===== src/rtl/ps2_host_tx.sv =====
`default_nettype none
// +------------------------------------------------------------------------+
// | ps2_host_tx : PS/2 host-to-device command transmitter (RTS, frame, ACK,|
// | timeout). Optional macro PS2_TX_RETRY_EN: one retry on NACK/timeout.   |
// | Revision    : 1.0                                                      |
// +------------------------------------------------------------------------+
module ps2_host_tx #(
   parameter int INHIBIT_CYCLES = 5000,
   parameter int TIMEOUT_CYCLES = 750000,
   parameter int FILTER_LEN     = 8
) (
   input  logic       clk_sys,
   input  logic       clrn,
   input  logic [7:0] tx_data,
   input  logic       tx_valid,
   output logic       tx_ready,
   input  logic       ps2_clk_in,
   input  logic       ps2_data_in,
   output logic       ps2_clk_oe,
   output logic       ps2_data_oe,
   output logic       busy,
   output logic       done,
   output logic       ack_ok,
   output logic       err_timeout
);

   localparam int IW = (INHIBIT_CYCLES > 1) ? $clog2(INHIBIT_CYCLES) : 1;
   localparam int TW = (TIMEOUT_CYCLES > 1) ? $clog2(TIMEOUT_CYCLES) : 1;
   localparam int FW = (FILTER_LEN > 1) ? $clog2(FILTER_LEN) : 1;
   localparam logic [IW-1:0] INH_LAST = IW'(INHIBIT_CYCLES - 1);
   localparam logic [TW-1:0] TO_LAST  = TW'(TIMEOUT_CYCLES - 1);
   localparam logic [FW-1:0] FLT_LAST = FW'(FILTER_LEN - 1);

   typedef enum logic [2:0] {
      S_IDLE      = 3'd0,
      S_INHIBIT   = 3'd1,
      S_REQ       = 3'd2,
      S_SHIFT     = 3'd3,
      S_WAIT_IDLE = 3'd4,
      S_DONE      = 3'd5
   } state_t;

   // Index 0 carries ps2_clk, index 1 carries ps2_data.
   logic [1:0]    meta_q, sync_q, filt_q;
   logic [FW-1:0] fcnt_q [2];
   logic          fall_q;

   always_ff @(posedge clk_sys or negedge clrn) begin
      if (!clrn) begin
         meta_q    <= 2'b11;
         sync_q    <= 2'b11;
         filt_q    <= 2'b11;
         fcnt_q[0] <= '0;
         fcnt_q[1] <= '0;
         fall_q    <= 1'b0;
      end else begin
         meta_q <= {ps2_data_in, ps2_clk_in};
         sync_q <= meta_q;
         fall_q <= filt_q[0] & ~sync_q[0] & (fcnt_q[0] == FLT_LAST);
         for (int i = 0; i < 2; i++) begin
            if (sync_q[i] == filt_q[i]) begin
               fcnt_q[i] <= '0;
            end else if (fcnt_q[i] == FLT_LAST) begin
               filt_q[i] <= sync_q[i];
               fcnt_q[i] <= '0;
            end else begin
               fcnt_q[i] <= fcnt_q[i] + 1'b1;
            end
         end
      end
   end

   state_t        state_q, state_d;
   logic [7:0]    data_q, data_d;
   logic          parity_q, parity_d;
   logic [3:0]    bit_q, bit_d;
   logic [IW-1:0] inh_q, inh_d;
   logic [TW-1:0] to_q, to_d;
   logic          clk_oe_q, clk_oe_d;
   logic          data_oe_q, data_oe_d;
   logic          ack_q, ack_d;
   logic          tmo_q, tmo_d;
   logic          start_retry;
   logic          w_can_retry;

`ifdef PS2_TX_RETRY_EN
   logic retry_q, retry_d;
   assign w_can_retry = ~retry_q;

   always_ff @(posedge clk_sys or negedge clrn) begin
      if (!clrn) retry_q <= 1'b0;
      else       retry_q <= retry_d;
   end
`else
   assign w_can_retry = 1'b0;
`endif

   always_ff @(posedge clk_sys or negedge clrn) begin
      if (!clrn) begin
         state_q   <= S_IDLE;
         data_q    <= '0;
         parity_q  <= 1'b0;
         bit_q     <= '0;
         inh_q     <= '0;
         to_q      <= '0;
         clk_oe_q  <= 1'b0;
         data_oe_q <= 1'b0;
         ack_q     <= 1'b0;
         tmo_q     <= 1'b0;
      end else begin
         state_q   <= state_d;
         data_q    <= data_d;
         parity_q  <= parity_d;
         bit_q     <= bit_d;
         inh_q     <= inh_d;
         to_q      <= to_d;
         clk_oe_q  <= clk_oe_d;
         data_oe_q <= data_oe_d;
         ack_q     <= ack_d;
         tmo_q     <= tmo_d;
      end
   end

   always_comb begin
      state_d     = state_q;
      data_d      = data_q;
      parity_d    = parity_q;
      bit_d       = bit_q;
      inh_d       = inh_q;
      to_d        = to_q;
      data_oe_d   = data_oe_q;
      ack_d       = ack_q;
      tmo_d       = tmo_q;
      start_retry = 1'b0;
`ifdef PS2_TX_RETRY_EN
      retry_d     = retry_q;
`endif

      case (state_q)
         S_IDLE: begin
            if (tx_valid) begin
               data_d   = tx_data;
               parity_d = ~^tx_data;
               ack_d    = 1'b0;
               tmo_d    = 1'b0;
               inh_d    = '0;
               state_d  = S_INHIBIT;
`ifdef PS2_TX_RETRY_EN
               retry_d  = 1'b0;
`endif
            end
         end
         S_INHIBIT: begin
            inh_d = inh_q + 1'b1;
            if (inh_q == INH_LAST) begin
               to_d    = '0;
               state_d = S_REQ;
            end
         end
         S_REQ: begin
            bit_d   = '0;
            state_d = S_SHIFT;
         end
         S_SHIFT: begin
            if (fall_q) begin
               bit_d = bit_q + 1'b1;
               if (bit_q < 4'd8) begin
                  data_oe_d = ~data_q[bit_q[2:0]];
               end else if (bit_q == 4'd8) begin
                  data_oe_d = ~parity_q;
               end else if (bit_q == 4'd9) begin
                  data_oe_d = 1'b0;
               end else begin
                  ack_d = ~sync_q[1];
                  if (sync_q[1] && w_can_retry) start_retry = 1'b1;
                  else                          state_d     = S_WAIT_IDLE;
               end
            end
         end
         S_WAIT_IDLE: begin
            if (filt_q[0] && filt_q[1]) begin
               data_oe_d = 1'b0;
               state_d   = S_DONE;
            end
         end
         S_DONE: begin
            state_d = S_IDLE;
         end
         default: begin
            data_oe_d = 1'b0;
            state_d   = S_IDLE;
         end
      endcase

      // Timeout overrides whatever the edge logic decided this cycle.
      if (state_q inside {S_REQ, S_SHIFT, S_WAIT_IDLE}) begin
         if (to_q == TO_LAST) begin
            data_oe_d = 1'b0;
            ack_d     = 1'b0;
            if (w_can_retry) begin
               start_retry = 1'b1;
            end else begin
               tmo_d   = 1'b1;
               state_d = S_DONE;
            end
         end else begin
            to_d = to_q + 1'b1;
         end
      end

      if (start_retry) begin
         state_d = S_INHIBIT;
         inh_d   = '0;
         ack_d   = 1'b0;
         tmo_d   = 1'b0;
`ifdef PS2_TX_RETRY_EN
         retry_d = 1'b1;
`endif
      end

      // Start bit goes out in the final inhibit cycle.
      if (state_d == S_INHIBIT) data_oe_d = (inh_d == INH_LAST);
      clk_oe_d = (state_d == S_INHIBIT);
   end

   assign tx_ready    = (state_q == S_IDLE);
   assign busy        = (state_q != S_IDLE);
   assign done        = (state_q == S_DONE);
   assign ack_ok      = ack_q;
   assign err_timeout = (state_q == S_DONE) & tmo_q;
   assign ps2_clk_oe  = clk_oe_q;
   assign ps2_data_oe = data_oe_q;

endmodule
`default_nettype wire

===== config.mk =====
export PLATFORM = ihp-sg13g2
export DESIGN_NAME = ps2_host_tx
export DESIGN_NICKNAME = d
export VERILOG_FILES = /design/src/rtl/ps2_host_tx.sv
export SDC_FILE = /design/constraint.sdc
export NUM_CORES = 1
export LEC_CHECK = 0
export BUFFER_PORTS_ARGS = -buffer_cell sg13g2_buf_2
export CAP_MARGIN = 15
export CORE_MARGIN = 35
export CORE_UTILIZATION = 54
export DETAILED_ROUTE_END_ITERATION = 8
export PLACE_DENSITY = 0.77
export SLEW_MARGIN = 20
export SYNTH_ARGS = -nofsm -noshare
export SYNTH_HDL_FRONTEND = slang
export SYNTH_SLANG_ARGS = --single-unit

===== constraint.sdc =====
create_clock -name clk_sys -period 1.3 [get_ports clk_sys]
set_input_delay 0.13 -clock clk_sys [delete_from_list [all_inputs] [get_ports clk_sys]]
set_output_delay 0.13 -clock clk_sys [all_outputs]
set_load 0.005 [all_outputs]

===== ihp-sg13g2_excerpts/config.mk =====
# From ihp-sg13g2/config.mk (excerpt)
# The design's config.mk overrides what is set with ?=.
export DONT_USE_CELLS += \
sg13g2_lgcp_1 \
sg13g2_sighold \
sg13g2_slgcp_1 \
sg13g2_dfrbp_2
export CORE_MARGIN ?= 17.5
export PLACE_DENSITY ?= 0.65
export MIN_ROUTING_LAYER    ?= Metal2
export MAX_ROUTING_LAYER    ?= Metal5

===== ihp-sg13g2_excerpts/tech.lef =====
# From ihp-sg13g2/lef/sg13g2_tech.lef (excerpt)
LAYER Metal2
  TYPE ROUTING ;
  DIRECTION VERTICAL ;
  PITCH 0.48 ;
  WIDTH 0.20 ;
END Metal2
LAYER Metal3
  TYPE ROUTING ;
  DIRECTION HORIZONTAL ;
  PITCH 0.42 ;
  WIDTH 0.20 ;
END Metal3
LAYER Metal4
  TYPE ROUTING ;
  DIRECTION VERTICAL ;
  PITCH 0.48 ;
  WIDTH 0.20 ;
END Metal4
LAYER Metal5
  TYPE ROUTING ;
  DIRECTION HORIZONTAL ;
  PITCH 0.42 ;
  WIDTH 0.20 ;
END Metal5
# From ihp-sg13g2/lef/sg13g2_stdcell.lef (excerpt)
SITE CoreSite
  CLASS CORE ;
  SIZE 0.48 BY 3.78 ;
END CoreSite

===== ihp-sg13g2_excerpts/setRC.tcl =====
# From ihp-sg13g2/setRC.tcl (excerpt)
# Resistance in kohm and capacitance in pF, per um of wire. Final timing uses extracted values instead.
set_layer_rc -layer Metal2 -resistance 2.53519E-03 -capacitance 1.69121E-04
set_layer_rc -layer Metal3 -resistance 1.54329E-03 -capacitance 1.82832E-04
set_layer_rc -layer Metal4 -resistance 6.31424E-04 -capacitance 1.66454E-04
set_layer_rc -layer Metal5 -resistance 6.84051E-04 -capacitance 8.57431E-05
set_wire_rc -signal -resistance 2.07259E-03 -capacitance 1.73072E-04
set_wire_rc -clock -resistance 2.48603E-03 -capacitance 1.44812E-04

===== ihp-sg13g2_excerpts/cells.lib =====
/* Excerpt of the cell library that the flow read, with its values unchanged. It holds, for a
   selection of cell families, the type with the most total area after synthesis (run 1). It also
   covers part of the worst setup path after layout (run 1). Delay tables are given for some arcs of
   that path. Further tables are examples, with their first few index points only. Everything else
   is left out. */
/* ihp-sg13g2/lib/sg13g2_stdcell_typ_1p20V_25C.lib */
library (sg13g2_stdcell_typ_1p20V_25C) {
  delay_model : table_lookup;
  capacitive_load_unit (1,pf);
  leakage_power_unit : "1pW";
  time_unit : "1ns";
  voltage_unit : "1V";
  nom_temperature : 25;
  nom_voltage : 1.2;
  operating_conditions (sg13g2_stdcell_typ_1p20V_25C) {
    process : 1;
    temperature : 25;
    voltage : 1.2;
  }
  lu_table_template (TIMING_DELAY_7x7ds1) {
    variable_1 : input_net_transition;
    variable_2 : total_output_net_capacitance;
  }
  power_lut_template (passive_POWER_7x1ds1) {
    variable_1 : input_transition_time;
  }
  cell (sg13g2_dfrbpq_1) {
    area : 48.9888;
    cell_leakage_power : 510.516;
    pin (Q) {
      direction : "output";
      function : "IQ";
    }
    pin (CLK) {
      direction : "input";
      capacitance : 0.00276968;
      internal_power () {
        rise_power (passive_POWER_7x1ds1) {
          index_1 ("0.0186, 0.0966, 0.174");
          values ( \
            "0.0110468, 0.0106605, 0.0106869" \
          );
        }
      }
    }
    pin (D) {
      direction : "input";
      capacitance : 0.00141962;
    }
    pin (RESET_B) {
      direction : "input";
      capacitance : 0.00508666;
    }
    ff (IQ,IQN) {
      clear : "RESET_B'";
      clocked_on : "CLK";
      next_state : "D";
    }
  }
  cell (sg13g2_mux2_1) {
    area : 18.144;
    cell_leakage_power : 246.339;
    pin (X) {
      direction : "output";
      function : "(!S*A0)+(S*A1)";
    }
    pin (A0) {
      direction : "input";
      capacitance : 0.00278055;
    }
    pin (A1) {
      direction : "input";
      capacitance : 0.00288461;
    }
    pin (S) {
      direction : "input";
      capacitance : 0.00505031;
    }
  }
  cell (sg13g2_nand3_1) {
    area : 9.072;
    cell_leakage_power : 87.1848;
    pin (Y) {
      direction : "output";
      function : "!(A*B*C)";
    }
    pin (A) {
      direction : "input";
      capacitance : 0.00287977;
    }
    pin (B) {
      direction : "input";
      capacitance : 0.00300949;
    }
    pin (C) {
      direction : "input";
      capacitance : 0.00297917;
    }
  }
  cell (sg13g2_nand4_1) {
    area : 10.8864;
    pin (Y) {
      direction : "output";
      function : "!(A*B*C*D)";
      timing () {
        related_pin : "D";
        timing_sense : negative_unate;
        timing_type : combinational;
        cell_fall (TIMING_DELAY_7x7ds1) {
          index_1 ("0.0186, 0.0966, 0.174, 0.3294, 0.6408, 1.263, 2.5074");
          index_2 ("0.001, 0.0234, 0.039, 0.0648, 0.108, 0.18, 0.3");
          values ( \
            "0.0829563, 0.26089, 0.383439, 0.585524, 0.924268, 1.4886, 2.429", \
            "0.108794, 0.289985, 0.412895, 0.615797, 0.954387, 1.51909, 2.45905", \
            "0.1265, 0.313436, 0.436884, 0.639755, 0.978807, 1.54337, 2.48389", \
            "0.15249, 0.354015, 0.480567, 0.684932, 1.02435, 1.58912, 2.53059", \
            "0.187634, 0.422377, 0.557601, 0.77073, 1.11463, 1.68012, 2.62139", \
            "0.228723, 0.531543, 0.685669, 0.918641, 1.28188, 1.86062, 2.80524", \
            "0.284925, 0.693449, 0.885356, 1.15815, 1.56272, 2.18255, 3.1595" \
          );
        }
      }
    }
    pin (A) {
      direction : "input";
      capacitance : 0.00287103;
    }
    pin (B) {
      direction : "input";
      capacitance : 0.00301034;
    }
    pin (C) {
      direction : "input";
      capacitance : 0.00302907;
    }
    pin (D) {
      direction : "input";
      capacitance : 0.00299934;
    }
  }
  cell (sg13g2_nor2_1) {
    area : 7.2576;
    cell_leakage_power : 82.9235;
    pin (Y) {
      direction : "output";
      function : "!(A+B)";
    }
    pin (A) {
      direction : "input";
      capacitance : 0.00304068;
    }
    pin (B) {
      direction : "input";
      capacitance : 0.00291906;
    }
  }
  cell (sg13g2_nor4_2) {
    area : 21.7728;
    pin (Y) {
      direction : "output";
      function : "!(A+B+C+D)";
      timing () {
        related_pin : "B";
        timing_sense : negative_unate;
        timing_type : combinational;
        cell_rise (TIMING_DELAY_7x7ds1) {
          index_1 ("0.0186, 0.0966, 0.174, 0.3294, 0.6408, 1.263, 2.5074");
          index_2 ("0.001, 0.0468, 0.078, 0.1296, 0.216, 0.36, 0.6");
          values ( \
            "0.106402, 0.381209, 0.565723, 0.870422, 1.38039, 2.23012, 3.64633", \
            "0.131772, 0.407908, 0.592791, 0.898184, 1.40872, 2.25888, 3.6756", \
            "0.148284, 0.429142, 0.614416, 0.91995, 1.43094, 2.28123, 3.69725", \
            "0.171035, 0.469407, 0.655678, 0.961455, 1.47611, 2.32276, 3.73989", \
            "0.198486, 0.541047, 0.735455, 1.04524, 1.55715, 2.40812, 3.82583", \
            "0.229612, 0.652975, 0.869757, 1.19948, 1.724, 2.5772, 3.99471", \
            "0.283305, 0.82364, 1.08197, 1.45514, 2.02385, 2.90841, 4.33699" \
          );
        }
      }
    }
    pin (A) {
      direction : "input";
      capacitance : 0.00575888;
    }
    pin (B) {
      direction : "input";
      capacitance : 0.00571716;
    }
    pin (C) {
      direction : "input";
      capacitance : 0.00567206;
    }
    pin (D) {
      direction : "input";
      capacitance : 0.00553397;
    }
  }
  cell (sg13g2_o21ai_1) {
    area : 9.072;
    pin (Y) {
      direction : "output";
      function : "!((A1+A2)*B1)";
      timing () {
        related_pin : "A1";
        timing_sense : negative_unate;
        timing_type : combinational;
        cell_rise (TIMING_DELAY_7x7ds1) {
          index_1 ("0.0186, 0.0966, 0.174, 0.3294, 0.6408, 1.263, 2.5074");
          index_2 ("0.001, 0.0234, 0.039, 0.0648, 0.108, 0.18, 0.3");
          values ( \
            "0.0668415, 0.223627, 0.330984, 0.508018, 0.804765, 1.29807, 2.12143", \
            "0.0953483, 0.256032, 0.363672, 0.540956, 0.837477, 1.33134, 2.15476", \
            "0.113884, 0.283765, 0.391799, 0.569293, 0.86581, 1.36012, 2.18272", \
            "0.14018, 0.334521, 0.447091, 0.626565, 0.923634, 1.41808, 2.24234", \
            "0.177062, 0.419033, 0.545726, 0.737104, 1.04045, 1.5361, 2.35958", \
            "0.230108, 0.545586, 0.69841, 0.92049, 1.25197, 1.76604, 2.59242", \
            "0.311662, 0.729801, 0.929623, 1.20332, 1.59581, 2.17108, 3.04503" \
          );
        }
      }
    }
    pin (A1) {
      direction : "input";
      capacitance : 0.00337155;
    }
    pin (A2) {
      direction : "input";
      capacitance : 0.0033406;
    }
    pin (B1) {
      direction : "input";
      capacitance : 0.00320963;
    }
  }
}

## Use of the excerpt's cells after synthesis (run 1)

Cells by type:

| cell | count | area of all instances (µm²) |
|---|---|---|
| dfrbpq_1 | 66 | 3233.3 |
| mux2_1 | 17 | 308.4 |
| nor2_1 | 35 | 254.0 |
| nand3_1 | 25 | 226.8 |
| o21ai_1 | 23 | 208.7 |
| nand4_1 | 14 | 152.4 |
| nor4_2 | 5 | 108.9 |
| other types (29) | 169 | 1696.2 |
| all cells | 354 | 6188.7 |

## Slew, load and delay along the final worst setup path (run 1)

Loads are pin plus wire capacitance. Wire resistance can move a delay away from a plain table lookup.

| start of the path | value |
|---|---|
| path type | flip-flop to flip-flop |
| clock arrival at the launching flip-flop | 0.3266 ns |

Arcs:

| cell | timing arc | edge in and out | wire delay to the input (ns) | input transition (ns) | fanout | load (pF) | arc delay (ns) | arrival at the output (ns) |
|---|---|---|---|---|---|---|---|---|
| dfrbpq_1 | CLK->Q | rise->rise | 0.0000 | 0.0324 | 2 | 0.0090 | 0.1862 | 0.5128 |
| nand4_1 | D->Y | rise->fall | 0.0001 | 0.0462 | 2 | 0.0130 | 0.1883 | 0.7012 |
| nor4_2 | B->Y | fall->rise | 0.0002 | 0.1735 | 2 | 0.0123 | 0.2175 | 0.9189 |
| buf_2 | A->X | rise->rise | 0.0002 | 0.1663 | 3 | 0.0129 | 0.1341 | 1.0531 |
| and2_2 | B->X | rise->rise | 0.0002 | 0.0423 | 2 | 0.0103 | 0.1123 | 1.1656 |
| a221oi_1 | B1->Y | rise->fall | 0.0002 | 0.0402 | 1 | 0.0050 | 0.0717 | 1.2375 |
| or4_1 | D->X | fall->fall | 0.0000 | 0.0796 | 1 | 0.0075 | 0.1860 | 1.4235 |
| o21ai_1 | A1->Y | fall->rise | 0.0001 | 0.0544 | 1 | 0.0022 | 0.0888 | 1.5124 |

| at the end point | value |
|---|---|
| data arrival time | 1.5124 ns |
| required time | 1.5027 ns |
| setup slack | -0.0097 ns |

==> flow_metrics.tcl, run 1 <==
set metrics [dict create \
    swShare_pct 16.6 \
    failed_checks "fanout limit, setup timing" \
    timing.fmax_ghz 0.764 \
    drtIter0Drc 205 \
    finalSetupViolations 1 \
    place_congestion 0.471 \
    placed_area_sq_mm 0.00664 \
    final_cell_area_sq_mm 0.00742 \
    worst_path_max_delay_cell "nor4_2" \
    grt_pass1_vias 2882 \
    totalWireLength_mm 12.0 \
    power_frac_comb_pct 4.6 \
    crit_buf_inv 1 \
    status "complete, but fails checks" \
    ys_seq_area_share_pct 52.2 \
    setup_tns_ns -0.00969 \
    synthTopCellsByCount "dfrbpq_1, nor2_1, nand2_1" \
    seq_power_share_pct 62.0 \
    p_switching_uw 775 \
    via_per_inst 6.35 \
    drv_fanout 1 \
    grt_overflow_total 0 \
    synth_cells 354 \
    die_area_sq_mm 0.0313 \
    worst_skew_pair.late_latency_ns 0.33 \
    antenna_found_initial 0 \
    nWellTaps 0 \
    initial_core_util_pct 56.9 \
    worst_slack_ns -0.00969 \
    drc 0 \
    synth_area_leaders "dfrbpq_1, mux2_1, nor2_1" \
    reg2reg_depth 7 \
    period_needed_ns 1.31 \
    htreeDepth 4 \
    p_per_area_mw_per_mm2 630 \
    grt_max_degree 17 \
    required_ns 1.50 \
    slowest_delay_ns 0.22 \
    stdcell_count 467 \
    relSlewSlack_pct 90.7 \
    drive_gt1_share_pct 15.4 \
    synth_ff_type "dfrbpq_1" \
    placed_cells 410 \
    dp_worst_setup_slack_ns -0.0389 \
    chipHeight_um 177 \
    fp.dieW_um 177 \
    fin_skew_ns 0.00485 \
    path_clk_slew_ns 0.04 \
    metal3_length_mm 4.78 \
    timing.final.crit_share_pct 101 \
    path_max_fanout 3 \
    cts_max_path_buffers 2 \
    hold_viol_final 0 \
    fin_nets 468 \
    ctsRootBufferMaster "buf_4" \
    grtUsageTotal_pct 5.11 \
    peakVddDrop_mv 5.87 \
    fp-row-count 27 \
    crit_family "simple AND/OR/NAND/NOR gates" \
    drv_slew 0 \
    routed-via-count 2966 \
    ys_ff_latch 66 \
    setup.worst_path.end_class "flop" \
    worst_pin_slew_ns 0.233 \
    power_mw 4.67 \
    cp-start-kind "flop" \
    dp_hpwl_mm 8.50 \
    arrival_ns 1.51 \
    syn_nets 367 \
    grt_pass1_wl_mm 18.4 \
    cap_viol_max_count 0 \
    syn-mean-instance-area_sq_um 17.5 \
    cp.depth 7 \
    antenna_cells 0 \
    metal2_length_mm 6.82 \
    synth_area_sq_mm 0.00619 \
    area_delta_synth_final_pct 19.9 \
    rsz0062_at_grt "yes" \
    cts_tree "done" \
    clock-sinks 66 \
    dr.pass1.iters 4 \
    core_area_sq_mm 0.0109 \
    drtAntennaViolNets 0 \
    synthDistinctLibCells 36 \
    io_pins 20 \
    synth_top_area_share_pct 52.2 \
    io_buffers 19 \
    yosysMostFrequentCell "dfrbpq_1" \
    cts-buffers-inserted 17 \
    synth_largest_area_cell "dfrbpq_1" \
    detail_route.wl_per_cell_um 25.6 \
    route.metal4.wl_um 376 \
    p_int_mw 3.90 \
    p_leak_nw 267 \
    crit_chain "nand4_1 -> nor4_2 -> buf_2 -> and2_2 -> a221oi_1 -> or4_1 -> o21ai_1" \
    critPathKind "flop to flop" \
    hold_path.class "input port to async pin" \
    clkPwrFrac_pct 33.4 \
    yosys_warnings 1 \
]
[routing by layer]
layer   vias up  GRT usage, %  share of wire (%)
Metal1     1512             -                  -
Metal4        2        0.0421                3.1
Metal5        -             0             0.0084
Metal3       90          7.64                 40
Metal2     1362          13.4                 57
[placed cells by master, fill, tap and decap left out, types with 3 or more instances in the layout]
cell type      count
dfrbpq_1          58
buf_1             53
inv_1             35
nor2_1            35
nand2_1           31
buf_2             28
nand3_1           25
o21ai_1           23
mux2_1            17
buf_8             16
xnor2_1           15
nand4_1           14
a21oi_1           12
dlygate4sd3_1     10
and2_1             9
nor3_1             8
dfrbpq_2           8
or2_1              7
a22oi_1            7
xor2_1             6
nand2b_1           6
a21o_1             6
nor4_2             5
a221oi_1           5
buf_4              4
nor4_1             3
[through the flow]
| step | hold slack, ns | utilization, % |
|---|---|---|
| 2_1_floorplan | 0.181 | - |
| 3_3_place_gp | 0.184 | 61.0 |
| 4_1_cts | 0.00158 | 66.8 |
| 3_5_place_dp | 0.188 | 61.0 |
| 6_report | 0.0389 | 68.3 |
| 5_1_grt | 0.0408 | 68.3 |
[state kept, by name (all words and copies together) (netlist names), 2 cells and up]
register,cells
sync_q,2
fcnt_q,6
data_q,8
meta_q,2
to_q,20
inh_q,13
bit_q,4
filt_q,2
state_q,3
[power groups by stage]
stage / combinational, mW / clock [mW] / sequential (mW)
global route: 0.241 / 1.66 / 2.91
floorplan: 0.117 / 0 / 2.90
detailed placement: 0.196 / 0 / 2.92
CTS: 0.215 / 1.59 / 2.89
finish: 0.217 / 1.56 / 2.90
global placement: 0.186 / 0 / 2.91
[logic make-up after synthesis]
kind of cell	Yosys count	synth area share [%]
XOR/XNOR	21	4.93
buffers and inverters	33	3.43
multiplexers	20	6.24
AND/OR/NAND/NOR	160	24.2
AO/OA/AOI/OAI	54	8.97
flip-flops	66	52.2
[path summary, 6_finish.rpt]
| check | end | slack, ns | startpoint |
|---|---|---|---|
| min reg2reg | sync_q[0]$_DFF_PN1_ | 0.20 | meta_q[0]$_DFF_PN1_ |
| max in group asynchronous | fcnt_q[4]$_DFF_PN0_ | 0.76 | clrn |
| min | inh_q[4]$_DFF_PN0_ | 0.04 | clrn |
| max | ps2_data_oe$_DFF_PN0_ | -0.01 | inh_q[1]$_DFF_PN0_ |
| max reg2reg | ps2_data_oe$_DFF_PN0_ | -0.01 | inh_q[1]$_DFF_PN0_ |
| min in group clk_sys | ps2_clk_oe$_DFF_PN0_ | 0.14 | tx_valid |
[final cells by class]
| type | instances | area [sq um] |
|---|---|---|
| clock buffer | 17 | 392 |
| timing repair buffer | 94 | 846 |
| multi-input combinational | 255 | 2750 |
| fill | 487 | 3450 |
| clock inverter | 14 | 76.2 |
| sequential | 66 | 3250 |
| inverter | 21 | 114 |
[timing repair]
item,4_1_cts,5_1_grt
resized for setup,1,11
endpoints found under the hold margin,9,1
setup endpoints to repair,3,17
pin swaps,3,14
gates cloned,0,0
setup buffers,2,14
hold buffers,9,1
Note: power is estimated with default switching activity, not from simulation.
==> run 2: changes to the inputs <==
--- a/config.mk
+++ b/config.mk
@@ -5,6 +5,7 @@
 export SDC_FILE = /design/constraint.sdc
 export NUM_CORES = 1
 export LEC_CHECK = 0
+export ABC_AREA = 1
 export BUFFER_PORTS_ARGS = -buffer_cell sg13g2_buf_2
 export CAP_MARGIN = 15
 export CORE_MARGIN = 35
==> run 2 against run 1 <==
  * Clock skew is essentially flat
  * The run still ends with fanout limit, setup timing unresolved
  * Synthesized area shrank 0.29%
  * Global-route usage grew 0.78 points
  * Critical path depth grew 7
  * Sequential power grew 7%
  * Combinational power grew 88%
  * Wire length grew 12%
  * Highest routed layer unchanged
  * Register-to-register slack lost 0.14 ns
  * Final cell count grew 29%
  * Sequential cell count is the same
  * First-iteration DRC count grew 71%
==> flow_metrics.tcl, run 2 <==
set metrics [dict create \
    synth_top_area_share_pct 52.4 \
    utilization_pct 75.0 \
    io_buffers 19 \
    initial_core_util_pct 56.7 \
    failed_checks "fanout limit, setup timing" \
    power_mw 5.06 \
    antenna_cells 0 \
    timing.final.crit_share_pct 111 \
    top_register "to_q" \
    drive_gt1_share_pct 18.1 \
    worst_pin_slew_ns 0.222 \
    syn_nets 426 \
    hold_path.class "input port to async pin" \
    cts_max_path_buffers 2 \
    slowest_delay_ns 0.18 \
    crit_buf_inv 2 \
    critPathKind "flop to flop" \
    fin_skew_ns 0.00474 \
    fp.dieW_um 177 \
    period_needed_ns 1.45 \
    fp-row-count 27 \
    final_common_cell "buf_1" \
    p_leak_nw 233 \
    finalSetupViolations 7 \
    worst_path_max_delay_cell "dfrbpq_1" \
    ctsRootBufferMaster "buf_4" \
    layout_common_cells "buf_1, inv_1, dfrbpq_1" \
    crit_family "simple AND/OR/NAND/NOR gates" \
    required_ns 1.52 \
    relSlewSlack_pct 91.2 \
    grt_overflow_total 0 \
    synth_area_sq_mm 0.00617 \
    routed-via-count 3593 \
    worst_slack_ns -0.149 \
    place_congestion 0.484 \
    htreeDepth 4 \
    path_clk_slew_ns 0.04 \
    synth_largest_area_cell "dfrbpq_1" \
    drtAntennaViolNets 0 \
    path_max_fanout 2 \
    area_delta_synth_final_pct 32.1 \
    io_pins 20 \
    setup.worst_path.end_class "flop" \
    largest_reg_flops 20 \
    yosys_warnings 1 \
    syn-mean-instance-area_sq_um 14.9 \
    placed_cells 503 \
    grt_max_degree 17 \
    setup_tns_ns -0.291 \
    synthTopCellsByCount "nand2_1, dfrbpq_1, inv_1" \
    detail_route.wl_per_cell_um 22.3 \
    ys_seq_area_share_pct 52.4 \
    drc 0 \
    arrival_ns 1.67 \
    cts-buffers-inserted 17 \
    fin_nets 604 \
    reg.largest.list "to_q: 20 flops, inh_q: 13 flops, data_q: 8 flops" \
    totalWireLength_mm 13.5 \
    dp_hpwl_mm 8.53 \
    synth_area_leaders "dfrbpq_1, nand2_1, inv_1" \
    fill_cells 433 \
    die_area_sq_mm 0.0313 \
    status "complete, but fails checks" \
    path_common_cell "nand2_1" \
    cap_viol_max_count 0 \
    cp-start-kind "flop" \
    drtIter0Drc 350 \
    rsz0062_at_grt "yes" \
    grt_pass1_wl_mm 21.5 \
    drv_slew 0 \
    stdcell_count 603 \
    ys_ff_latch 66 \
    chipHeight_um 177 \
    p_per_area_mw_per_mm2 621 \
    crit_chain "nand3_1 -> nor2_2 -> buf_1 -> buf_1 -> nand3_1 -> nand2_1 -> nand2_2 -> nor2_2 -> nand2_1 -> nor2_1 -> nand2_1 -> nor3_2 -> nand3_1 -> nand2_1" \
    timing.fmax_ghz 0.690 \
    hold_viol_final 0 \
    yosysMostFrequentCell "nand2_1" \
    synthDistinctLibCells 25 \
    antenna_found_initial 0 \
    via_per_inst 5.96 \
    worst_skew_pair.late_latency_ns 0.33 \
    core_area_sq_mm 0.0109 \
    dr.pass1.iters 4 \
    grt_pass1_vias 3479 \
    grtUsageTotal_pct 5.88 \
    peakVddDrop_mv 7.73 \
    cts_tree "done" \
    drv_fanout 1 \
    synth_cells 413 \
    nWellTaps 0 \
    synth_ff_type "dfrbpq_1" \
    clock-sinks 66 \
]
-- run 2: cell types whose count changed in the layout (fill, tap and decap cells not counted), sizes merged, moves of 7 or more --
cell / previous run / this run
nor3: 10 / 22
a21oi: 12 / 19
nor2: 37 / 44
buf: 101 / 172
inv: 35 / 77
mux2: 19 / 5
and2: 10 / 2
nand2: 31 / 74
or2: 7 / 0
-- run 2: report_power, final --
group / internal (mW) / switching, mW / total [mW]
sequential: 2.98 / 0.103 / 3.09
clock: 0.958 / 0.607 / 1.57
combinational: 0.173 / 0.236 / 0.409
-- run 2: per-stage QoR --
stage / cell area (sq um) / hold WS, ns / setup WS [ns]
detailed placement: 6890 / 0.184 / -0.0799
global route: 8150 / 0.173 / -0.252
global placement: 6890 / 0.184 / -0.0218
finish: 8150 / 0.176 / -0.149
floorplan: 6190 / 0.181 / -0.102
CTS: 7970 / 0.00133 / -0.0170
-- run 2: area by class of cell --
class	count	area (sq um)	share of cell area, %
clock inverters	14	76.2	0.935
multi-input cells	278	2700	33.2
flip-flops and latches	66	3240	39.8
inverters	63	361	4.43
repair buffers	165	1380	16.9
clock buffers	17	392	4.81
-- run 2: timing repair --
action                                 in CTS  in global routing
hold buffers                                9                  1
gates cloned                                0                  0
pin swaps                                  20                 21
setup buffers                              52                 21
setup endpoints to repair                  10                 35
endpoints found under the hold margin       9                  1
gates resized for setup                    26                 33
-- run 2: cells by family (layout without fill, tap and decap cells) --
group	Yosys count	in the layout	share of synthesized area (%)
AOI/OAI and AO/OA	59	59	9.14
xor gates and xnor gates	17	17	4.00
buffers and inverters	69	259	6.29
DFF	66	66	52.4
muxes	5	5	1.47
and+or+nand+nor	197	197	26.7
-- run 2: layer usage --
metal / routed length (um) / vias to the layer above / track usage, %
Metal1: - / 1772 / -
Metal2: 7150 / 1611 / 16.0
Metal3: 5170 / 206 / 8.12
Metal4: 1140 / 4 / 0.308
Metal5: 8 / - / 0
-- run 2: worst register-to-register path, stage by stage (launching register included) --
cell and delay, ns:
dfrbpq_1 0.18, nand3_1 0.14, nor2_2 0.09, buf_1 0.09, buf_1 0.08, nand3_1 0.12, nand2_1 0.07, nand2_2 0.06
nor2_2 0.06, nand2_1 0.06, nor2_1 0.07, nand2_1 0.07, nor3_2 0.08, nand3_1 0.12, nand2_1 0.05
-- run 2: worst paths after layout --
| check | from | end | slack, ns | cells past startpoint |
|---|---|---|---|---|
| min reg2reg | meta_q[1]$_DFF_PN1_ | sync_q[1]$_DFF_PN1_ | 0.19 | 0 |
| min | clrn | to_q[10]$_DFF_PN0_ | 0.18 | 2 |
| min in group clk_sys | meta_q[1]$_DFF_PN1_ | sync_q[1]$_DFF_PN1_ | 0.19 | 0 |
| max in group asynchronous | clrn | to_q[12]$_DFF_PN0_ | 0.84 | 3 |
| max | inh_q[2]$_DFF_PN0_ | ps2_data_oe$_DFF_PN0_ | -0.15 | 14 |
| max reg2reg | inh_q[2]$_DFF_PN0_ | ps2_data_oe$_DFF_PN0_ | -0.15 | 14 |
